$ cat src/rtl/warmboot_pkg.sv
// rtl/warmboot_pkg.sv - state encoding, image constants and counter sizing for the warmboot controller
package warmboot_pkg;

    typedef enum logic [1:0] {
        GUARD = 2'd0,
        IDLE  = 2'd1,
        SETUP = 2'd2,
        BOOT  = 2'd3
    } wb_state_e;

    localparam logic [1:0] IMG0 = 2'd0;
    localparam logic [1:0] IMG1 = 2'd1;
    localparam logic [1:0] IMG2 = 2'd2;
    localparam logic [1:0] IMG3 = 2'd3;

    function automatic int cnt_width(input int n);
        return (n > 1) ? $clog2(n) : 1;
    endfunction

endpackage

$ cat src/rtl/warmboot_ctrl_if.sv
// rtl/warmboot_ctrl_if.sv - request/status bundle between the requester and the warmboot controller
interface warmboot_ctrl_if;
    logic       req_valid;
    logic [1:0] req_image;
    logic       req_ready;
    logic       abort;
    logic       busy;
    logic       err;

    modport master (
        output req_valid, req_image, abort,
        input  req_ready, busy, err
    );

    modport slave (
        input  req_valid, req_image, abort,
        output req_ready, busy, err
    );
endinterface

$ cat src/rtl/warmboot_ctrl.sv
// rtl/warmboot_ctrl.sv - guarded warmboot sequencer; WARMBOOT_CTRL_PRIM_EN adds an SB_WARMBOOT instance
module warmboot_ctrl #(
    parameter int         GUARD_CYCLES = 4194304,
    parameter int         SETUP_CYCLES = 16,
    parameter logic [3:0] ALLOWED_MASK = 4'b1111
) (
    input  logic           CLK,
    input  logic           RST,
    warmboot_ctrl_if.slave bus,
    output logic           BOOT,
    output logic           S1,
    output logic           S0
);
    import warmboot_pkg::*;

    localparam int GW = cnt_width(GUARD_CYCLES);
    localparam int SW = cnt_width(SETUP_CYCLES);
    localparam logic [GW-1:0] GUARD_LAST = GW'(GUARD_CYCLES - 1);
    localparam logic [SW-1:0] SETUP_LAST = SW'(SETUP_CYCLES - 1);

    wb_state_e     state_q;
    logic [GW-1:0] guard_cnt_q;
    logic [SW-1:0] setup_cnt_q;
    logic          ready_q;
    logic          busy_q;
    logic          err_q;
    logic          boot_q;
    logic [1:0]    img_q;

    // Counters stop at their last value rather than wrapping; BOOT is left only by reset.
    always_ff @(posedge CLK or posedge RST) begin
        if (RST) begin
            state_q     <= warmboot_pkg::GUARD;
            guard_cnt_q <= '0;
            setup_cnt_q <= '0;
            ready_q     <= 1'b0;
            busy_q      <= 1'b0;
            err_q       <= 1'b0;
            boot_q      <= 1'b0;
            img_q       <= 2'b00;
        end else begin
            err_q <= 1'b0;
            unique case (state_q)
                warmboot_pkg::GUARD: begin
                    if (guard_cnt_q == GUARD_LAST) begin
                        state_q <= warmboot_pkg::IDLE;
                        ready_q <= 1'b1;
                    end else begin
                        guard_cnt_q <= guard_cnt_q + 1'b1;
                    end
                end
                warmboot_pkg::IDLE: begin
                    if (bus.req_valid && ready_q) begin
                        if (ALLOWED_MASK[bus.req_image]) begin
                            state_q     <= warmboot_pkg::SETUP;
                            img_q       <= bus.req_image;
                            setup_cnt_q <= '0;
                            ready_q     <= 1'b0;
                            busy_q      <= 1'b1;
                        end else begin
                            err_q <= 1'b1;
                        end
                    end
                end
                warmboot_pkg::SETUP: begin
                    if (bus.abort) begin
                        state_q <= warmboot_pkg::IDLE;
                        img_q   <= 2'b00;
                        ready_q <= 1'b1;
                        busy_q  <= 1'b0;
                    end else if (setup_cnt_q == SETUP_LAST) begin
                        state_q <= warmboot_pkg::BOOT;
                        boot_q  <= 1'b1;
                    end else begin
                        setup_cnt_q <= setup_cnt_q + 1'b1;
                    end
                end
                default: begin
                end
            endcase
        end
    end

    assign bus.req_ready = ready_q;
    assign bus.busy      = busy_q;
    assign bus.err       = err_q;
    assign BOOT          = boot_q;
    assign S1            = img_q[1];
    assign S0            = img_q[0];

`ifdef WARMBOOT_CTRL_PRIM_EN
    SB_WARMBOOT u_warmboot (
        .BOOT (boot_q),
        .S1   (img_q[1]),
        .S0   (img_q[0])
    );
`else
    // The parent instantiates SB_WARMBOOT from BOOT/S1/S0.
`endif

endmodule

$ cat src/flat_wrapper.sv
// flat-port wrapper written by rule: the top's interface ports become plain ports
module warmboot_ctrl_flat import warmboot_pkg::*;
#(
    parameter int         GUARD_CYCLES = 4194304,
    parameter int         SETUP_CYCLES = 16,
    parameter logic [3:0] ALLOWED_MASK = 4'b1111
)
  (CLK, RST, BOOT, S1, S0, bus_req_valid, bus_req_image, bus_abort, bus_req_ready, bus_busy, bus_err);
  warmboot_ctrl_if bus_i ();
  input  logic CLK;
  input  logic RST;
  output logic BOOT;
  output logic S1;
  output logic S0;
  input wire logic [$bits(bus_i.req_valid)-1:0] bus_req_valid;
  input wire logic [$bits(bus_i.req_image)-1:0] bus_req_image;
  input wire logic [$bits(bus_i.abort)-1:0] bus_abort;
  output wire logic [$bits(bus_i.req_ready)-1:0] bus_req_ready;
  output wire logic [$bits(bus_i.busy)-1:0] bus_busy;
  output wire logic [$bits(bus_i.err)-1:0] bus_err;
  assign bus_i.req_valid = bus_req_valid;
  assign bus_i.req_image = bus_req_image;
  assign bus_i.abort = bus_abort;
  assign bus_req_ready = bus_i.req_ready;
  assign bus_busy = bus_i.busy;
  assign bus_err = bus_i.err;
  warmboot_ctrl #(.GUARD_CYCLES(GUARD_CYCLES), .SETUP_CYCLES(SETUP_CYCLES), .ALLOWED_MASK(ALLOWED_MASK)) u_core (.CLK(CLK), .RST(RST), .bus(bus_i), .BOOT(BOOT), .S1(S1), .S0(S0));
endmodule
$ cat config.mk
export PLATFORM = ihp-sg13g2
export DESIGN_NAME = warmboot_ctrl_flat
export DESIGN_NICKNAME = d
export VERILOG_FILES = /design/src/rtl/warmboot_pkg.sv /design/src/rtl/warmboot_ctrl_if.sv /design/src/rtl/warmboot_ctrl.sv /design/src/flat_wrapper.sv
export SDC_FILE = /design/constraint.sdc
export NUM_CORES = 1
export LEC_CHECK = 0
export ABC_AREA = 1
export ABC_CLOCK_PERIOD_IN_PS = 1750
export CORE_MARGIN = 24
export CORE_UTILIZATION = 61
export CTS_CLUSTER_DIAMETER = 80
export DETAILED_ROUTE_END_ITERATION = 16
export DONT_BUFFER_PORTS = 1
export PLACE_DENSITY = 0.81
export SLEW_MARGIN = 20
export SYNTH_ARGS = -nofsm -noshare
export SYNTH_HDL_FRONTEND = slang
export SYNTH_SLANG_ARGS = --single-unit
$ cat constraint.sdc
create_clock -name CLK -period 1.75 [get_ports CLK]
set_input_delay 0.0875 -clock CLK [delete_from_list [all_inputs] [get_ports CLK]]
set_output_delay 0.0875 -clock CLK [all_outputs]
set_load 0.01 [all_outputs]
# ---- Word level (Yosys, flattened, before mapping)
# Cells that the tools add are included.
dict set report totals {
  ff_bits 34
  in_bits 6
}
dict set report op_classes {
  add_sub_neg 2
  magnitude_cmp 1
  n_eq_ne 11
  n_mux 29
  bitwise_logic 2
  reduce_logical 10
}
# op count
set ops {}
lappend ops {{$add 22x1->22 const B} 1}
lappend ops {{$eq 22x22->1 const B} 1}
lappend ops {{$mux 2} 8}
lappend ops {{$mux 4} 4}
lappend ops {{$reduce_and 5->1} 3}
lappend ops {{$mux 1} 11}
lappend ops {{$pmux 4 s2} 1}
lappend ops {{$ne 2x1->1 const B} 3}
lappend ops {{$ne 2x2->1 const B} 3}
lappend ops {{$pmux 2 s3} 1}
lappend ops {{$add 4x1->4 const B} 1}
lappend ops {{$eq 4x4->1 const B} 1}
lappend ops {{$pmux 2 s2} 1}
lappend ops {{$reduce_and 4->1} 1}
lappend ops {{$lt 2x3->1 const B} 1}
lappend ops {{$ne 3x2->1 const B} 1}
lappend ops {{$pmux 1 s3} 1}
lappend ops {{$reduce_and 3->1} 1}
lappend ops {{$reduce_bool 3->1} 1}
lappend ops {{$bmux 1 s2} 1}
lappend ops {{$eq 2x1->1 const B} 1}
lappend ops {{$eq 2x2->1 const B} 1}
lappend ops {{$logic_not 2->1} 1}
lappend ops {{$not 1->1} 2}
lappend ops {{4 further kinds} 4}

# ---- Longest topological paths before layout
# Gate-level depths: netlist of run 1.
dict set report depth {
  depth_word 5
  depth_mapped 13
  mapped_depth_nobuf 12
}

# ---- Worst setup path before layout of run 1
# OpenSTA, ideal clock, no wires.
dict set report synth_path {
  path_type {flip-flop to flip-flop}
  startpoint {register u_core.guard_cnt_q[0]}
  endpoint {register u_core.guard_cnt_q[8]}
  arrival_time_ns 1.131
  t_required_ns 1.629
  path_slack_ns 0.498
  stages_incl_launch_ff 11
  path_buffers 1
  period_less_slack_ns 1.252
  path_cell_list {dfrbpq_1 nand2_2 nor2_2 nand4_1 nor3_2 nand3_1 nand2_2 nand2_2 buf_4 nand3_1 nor2b_1}
}
dict set report synth_between {
  elab_chain_len 3
  elab_cells_between_ends 4
  cone_classes {1 x add/sub; 1 x eq/ne; 1 x bitwise; 1 x reduce/logical}
}
# item line_no
set synth_rtl {}
lappend synth_rtl {{start: declaration} warmboot_ctrl.sv:22} ;# logic [GW-1:0] guard_cnt_q;
lappend synth_rtl {{start signal: assignment} warmboot_ctrl.sv:49} ;# guard_cnt_q <= guard_cnt_q + 1'b1;
lappend synth_rtl {{branches (longest 3 deep; another with $add 22x1->22)} --}
# Parallel ways; which one is timed is not known.
# A chain may end at the register's enable or synchronous reset.

# ---- Worst setup path in the final report of run 1
dict set report layout_path {
  startpoint {register u_core.guard_cnt_q[0]}
  endpoint {register u_core.guard_cnt_q[19]}
}
# The elaborated chain is that of the path after synthesis.

==> summary.md, run 1 <==
| Metric | Value |
|---|---|
| Mean Syn Cell Area | 15.45 um^2 |
| Hold path startpoint | bus_req_valid |
| First-pass GRT wire length | 7380 um |
| CTS Buffer Depth | 2 |
| Comb pwr share | 0.232 |
| Skew-Pair Late Insertion Delay | 0.23 ns |
| Hold slack | 0.02750 ns |
| Skew final | 0.007966 ns |
| Most frequent cells in the layout | inv_1, nand2_1, dfrbpq_1 |
| Critical path type | reg2reg |
| Clock sinks | 33 |
| Fin. Hold Viols | 0 |
| Pins over their fanout limit | 0 |
| Synth area leader | dfrbpq_1 |
| Final #Nets | 217 |
| Crit path largest cell delay | 0.23 ns |
| Switch share | 0.2767 |
| Core area | 4442 um^2 |
| Initial antenna violation count | 0 |
| Synth Instances | 191 |
| Worst path required time | 1.86 ns |
| Worst-margin pin slew | 0.3312 ns |
| Switching power | 0.6050 mW |
| N_taps | 0 |
| Vias in the first global route | 1256 |
| Routed WL per cell | 20.53 um |
| H-tree depth | 3 |
| Vias per cell | 5.778 |
| Final setup violation count | 0 |
| Pin count of the biggest net entering global routing | 9 |
| DRT iter0 DRCs | 102 |
| Seq pwr share | 0.635 |
| Layout fillers | 197 |
| Placed cell area | 2972 um^2 |
| Worst hold path class | in2reg |
| Max-slew violation count | 0 |
| Syn. warnings | 1 |
| Pwr Total | 2.187 mW |
| Clk pin slew, worst setup/hold paths | 0.06 ns |
| CTS tree | done |
| Area delta synth->final | 6.950% |
| Total congestion overflow | 0 |
| Worst setup EP type | flip-flop |
| Cell mode on critical path | nand2_2 |
| Die Wd | 117.5 um |
| Rel. slew slack | 0.8679 |
| Worst R2R Start | u_core.guard_cnt_q[0] |
| Critical Path AT | 1.67 ns |
| Internal power | 1.582 mW |
| Fin crit share | 0.8925 |
| Port bufs | 0 |
| DRC violations left | 0 |
| Fmax | 640.3 MHz |
| CTS Root Cell | buf_2 |
| Design area | 3155 um^2 |
| Die H | 117.5 um |
| Seq/Total Area, Yosys | 0.5480 |
| PwrDens | 693.0 nW/um^2 |
| Most common cell after layout, fill and taps aside | inv_1 |
| Worst vdd ir | 0.005473 V |
| Critical-path cell list | nand2_2 -> nor2_2 -> nand4_1 -> nor3_2 -> nand3_1 -> nand2_2 -> nand2_2 -> buf_1 -> nand2_2 -> xnor2_1 |
| Lkg Pwr | 96.54 nW |
| Maximum fanout along the worst path | 8 |
| Total length of routed Metal4 wires | 200 um |
| Top post-synthesis cells by area | dfrbpq_1, nand2_1, inv_1, xnor2_1, nor2_1 |
| Count of cell types in the netlist | 23 |
| Drt first pass iters | 4 |
| Via count | 1248 |
| Minimum clock period | 1.562 ns |
| Routability cong. | 0.4574 |
| IO Count | 12 |
| Critical path startpoint category | flip-flop |
| Die footprint | 13820 um^2 |
| Share of the synthesized area in the top cell type | 0.5480 |
| Post-DP HPWL | 3225 um |
| Net Count, Synth | 197 |
| Fraction of layout cells with a size suffix above 1 | 0.08796 |
| Metal2 WL | 2480 um |
| Metal3 WL | 1753 um |
| Antenna-violating nets left | 0 |
| R2R Setup Slk | 0.19 ns |
| FP Rows | 17 |
| Setup TNS | 0 ns |
| Buf/Inv on CP | 1 |
| Clk pwr share | 0.133 |
| Initial Util | 0.6642 |
| Seq cells post-synth | 33 |
| CP max stage cell | dfrbpq_1 |
| Max cap viols | 0 |
| Mapped cell area | 2950 um^2 |
| CP Launch Point | u_core.guard_cnt_q[0] |
| Antenna diode count | 0 |
| Outcome | finished clean |
| Overall routing resource usage | 0.04782 |
| CP top delay family | simple AND/OR/NAND/NOR gates |
| Post-Route WL | 4434 um |
| CTS Buf Count | 9 |
routing by layer:
metal / vias up / global-route usage / share of wire
Metal1: 662 / - / -
Metal2: 550 / 0.1259 / 0.56
Metal3: 36 / 0.06992 / 0.40
Metal4: 0 / 0.002357 / 0.045
Metal5: - / 0 / 0
worst reg2reg max path, delay by kind of cell (launching register included):
| kind | cells | stage delay [ns] |
|---|---|---|
| XOR/XNOR | 1 | 0.09 |
| buffers and inverters | 1 | 0.18 |
| flip-flops | 1 | 0.23 |
| AND/OR/NAND/NOR | 8 | 0.95 |
layout make-up:
class	count	area (um^2)	share of cell area
clock buffers	9	81.65	0.02588
multi-input cells	122	1121	0.3554
clock inverters	7	38.10	0.01208
flip-flops and latches	33	1617	0.5124
tie cells	1	7.258	0.002300
inverters	32	174.2	0.05520
repair buffers	12	116.1	0.03680
synthesized netlist by cell type:
cell type	number
buf_1	1
xnor2_1	12
nand2_1	33
xor2_1	2
nand2_2	6
a21oi_2	1
inv_1	32
dfrbpq_1	33
a21o_1	1
tielo	1
buf_2	1
nor3_2	1
nor2_1	23
nor4_1	1
nand3_1	9
nor2b_1	4
buf_4	1
a21oi_1	13
o21ai_1	7
nand2b_1	1
nand4_1	5
nor2_2	1
nor3_1	2
timing repair:
action                                  CTS  global route
endpoints found under the hold margin     2             0
endpoints found under the setup margin    0            11
setup buffers                             0             2
resized for setup                         0             0
hold buffers                              3             0
path summary, 6_finish.rpt:
check                           depth (start not counted)                endpoint
worst min register to register                          1   u_core.guard_cnt_q[4]
worst max-delay path                                   10  u_core.guard_cnt_q[19]
min in group asynchronous                               1   u_core.guard_cnt_q[5]
worst max register to register                         10  u_core.guard_cnt_q[19]
max in group asynchronous                               3    u_core.bus.req_ready
worst min-delay path                                    2         u_core.img_q[1]
sequential cells by signal, summed over array words and instances, names as in the netlist:
| register | flops |
|---|---|
| u_core.guard_cnt_q | 22 |
| u_core.setup_cnt_q | 4 |
| u_core.img_q | 2 |
| u_core.state_q | 2 |
| u_core.BOOT | 1 |
| u_core.bus.busy | 1 |
| u_core.bus.req_ready | 1 |
cells by family after synthesis:
| logic type | Yosys count | synth area share |
|---|---|---|
| compound gates | 22 | 0.07073 |
| xor+xnor | 14 | 0.06888 |
| buf+inv | 35 | 0.06950 |
| flops | 33 | 0.5480 |
| other cells | 1 | 0.002460 |
| simple gates | 86 | 0.2405 |
power by group through the flow:
stage	logic (mW)	clock network [mW]	registers, mW
detailed placement	0.476	0	1.41
floorplan	0.396	0	1.38
CTS	0.498	0.295	1.39
global route	0.580	0.329	1.40
global placement	0.452	0	1.40
finish	0.507	0.292	1.39
stage by stage:
step	cells	setup slack, ns	utilization
detailed placement	195	0.1566	0.6691
global placement	195	0.2514	0.6691
floorplan	191	0.4981	-
finish	216	0.1882	0.7104
CTS	214	0.1428	0.7071
global route	216	-0.0001581	0.7104
Note: power is estimated with default switching activity, not from simulation.
==> inputs of run 2 (changes only) <==
- REMOVE_ABC_BUFFERS: unset -> 1
==> summary.md, run 2 (synthesis results as in run 1) <==
| Metric | Value |
|---|---|
| Fin. Hold Viols | 0 |
| Post-Route WL | 4343 um |
| Routed WL per cell | 20.20 um |
| Crit path largest cell delay | 0.22 ns |
| FP Rows | 17 |
| Core area | 4442 um^2 |
| Max FFs per register | 22 |
| Most frequent cells in the layout | inv_1, nand2_1, dfrbpq_1 |
| CP max stage cell | dfrbpq_1 |
| Lkg Pwr | 97.64 nW |
| IO Count | 12 |
| Pin count of the biggest net entering global routing | 9 |
| CTS Buffer Depth | 2 |
| Cell mode on critical path | nand2_1 |
| Worst vdd ir | 0.005751 V |
| CTS tree | done |
| Switching power | 0.5955 mW |
| Clk pin slew, worst setup/hold paths | 0.06 ns |
| Internal power | 1.568 mW |
| Die H | 117.5 um |
| Initial antenna violation count | 0 |
| Clock sinks | 33 |
| PwrDens | 689.7 nW/um^2 |
| Area delta synth->final | 6.335% |
| Worst setup EP type | flip-flop |
| Worst-margin pin slew | 0.3602 ns |
| Outcome | finished clean |
| DRC violations left | 0 |
| CP top delay family | simple AND/OR/NAND/NOR gates |
| Die footprint | 13820 um^2 |
| Final setup violation count | 0 |
| Unrepaired setup endpoints after global routing | no |
| Antenna diode count | 0 |
| Post-CTS resize count | 0 |
| H-tree depth | 3 |
| Fin crit share | 0.9006 |
| Setup TNS | 0 ns |
| Worst hold path class | in2reg |
| N_taps | 0 |
| Die Wd | 117.5 um |
| Seq pwr share | 0.642 |
| Hold slack | 0.03063 ns |
| CTS Buf Count | 9 |
| Pins over their fanout limit | 0 |
| Vias in the first global route | 1225 |
| DRT iter0 DRCs | 76 |
| Clk pwr share | 0.132 |
| Largest regs | u_core.guard_cnt_q x22, u_core.setup_cnt_q x4 |
| Critical-path cell list | nand2_1 -> nor2_2 -> nand4_1 -> nor3_2 -> nand3_1 -> buf_1 -> a21oi_2 -> nand2_1 -> nor2b_1 -> inv_1 -> nand2_1 |
| Rel. slew slack | 0.8563 |
| Fmax | 634.5 MHz |
| Skew final | 0.008515 ns |
| Pwr Total | 2.164 mW |
| Drt first pass iters | 4 |
| Comb pwr share | 0.225 |
| Buf/Inv on CP | 2 |
| Post-DP HPWL | 3278 um |
| Largest Register | u_core.guard_cnt_q |
| Via count | 1253 |
| Critical Path AT | 1.70 ns |
| Initial Util | 0.6642 |
| Routability cong. | 0.4733 |
| Max cap viols | 0 |
| Critical path startpoint category | flip-flop |
| Overall routing resource usage | 0.04569 |
| Switch share | 0.2752 |
| Total congestion overflow | 0 |
| Skew-Pair Late Insertion Delay | 0.23 ns |
| Vias per cell | 5.828 |
| Minimum clock period | 1.576 ns |
| Most common cell after layout, fill and taps aside | inv_1 |
| Maximum fanout along the worst path | 7 |
| Critical path type | reg2reg |
| Worst path required time | 1.87 ns |
| First-pass GRT wire length | 7027 um |
| Fraction of layout cells with a size suffix above 1 | 0.08372 |
| Max-slew violation count | 0 |
| Final #Nets | 216 |
| Port bufs | 0 |
| Antenna-violating nets left | 0 |
| CTS Root Cell | buf_2 |
| Layout fillers | 200 |
==> run 2: metrics by stage <==
step	util	setup WS [ns]	instances	area (um^2)
final	0.7063	0.1739	215	3137
after global routing	0.7063	0.007291	215	3137
after CTS	0.7030	0.1152	213	3123
after detailed placement	0.6687	0.1470	195	2970
after global placement	0.6687	0.2758	195	2970
after floorplan	-	0.3979	188	2919
==> run 2: timing repair <==
action / 4_1_cts / 5_1_grt
hold endpoints to repair: 2 / 0
setup buffers: 0 / 2
setup endpoints to repair: 0 / 15
hold buffers: 2 / 0
==> run 2: path summary, 6_finish.rpt <==
| kind | start | endpoint | slack, ns | depth (start not counted) |
|---|---|---|---|---|
| worst max register to register | u_core.guard_cnt_q[2] | u_core.bus.req_ready | 0.17 | 11 |
| worst min-delay path | bus_req_valid | u_core.img_q[1] | 0.03 | 2 |
| max in group asynchronous | RST | u_core.setup_cnt_q[1] | 1.21 | 3 |
| min in group asynchronous | RST | u_core.guard_cnt_q[10] | 0.05 | 1 |
| worst max-delay path | u_core.guard_cnt_q[2] | u_core.bus.req_ready | 0.17 | 11 |
| worst min register to register | u_core.guard_cnt_q[19] | u_core.guard_cnt_q[19] | 0.30 | 1 |
==> run 2: cell type report <==
cell class,count,area (um^2),area share
timing repair buffer,11,97.98,0.03123
clock buffer,9,81.65,0.02603
clock inverter,7,38.10,0.01215
multi-input combinational,122,1121,0.3574
sequential,33,1617,0.5153
inverter,32,174.2,0.05552
tie,1,7.258,0.002313
==> run 2: per-layer routing <==
metal	wire [um]	vias to the layer above	share of wire	global-route usage
Metal5	0	-	0	0
Metal4	101	0	0.023	0
Metal3	1753	25	0.40	0.06760
Metal2	2488	571	0.57	0.1215
Metal1	-	657	-	-
==> run 2: power groups by stage <==
stage	Clock [mW]	Sequential [mW]	Combinational [mW]
2_1_floorplan	0	1.38	0.367
3_3_place_gp	0	1.40	0.444
3_5_place_dp	0	1.41	0.475
4_1_cts	0.297	1.39	0.482
5_1_grt	0.334	1.41	0.546
6_report	0.286	1.39	0.488
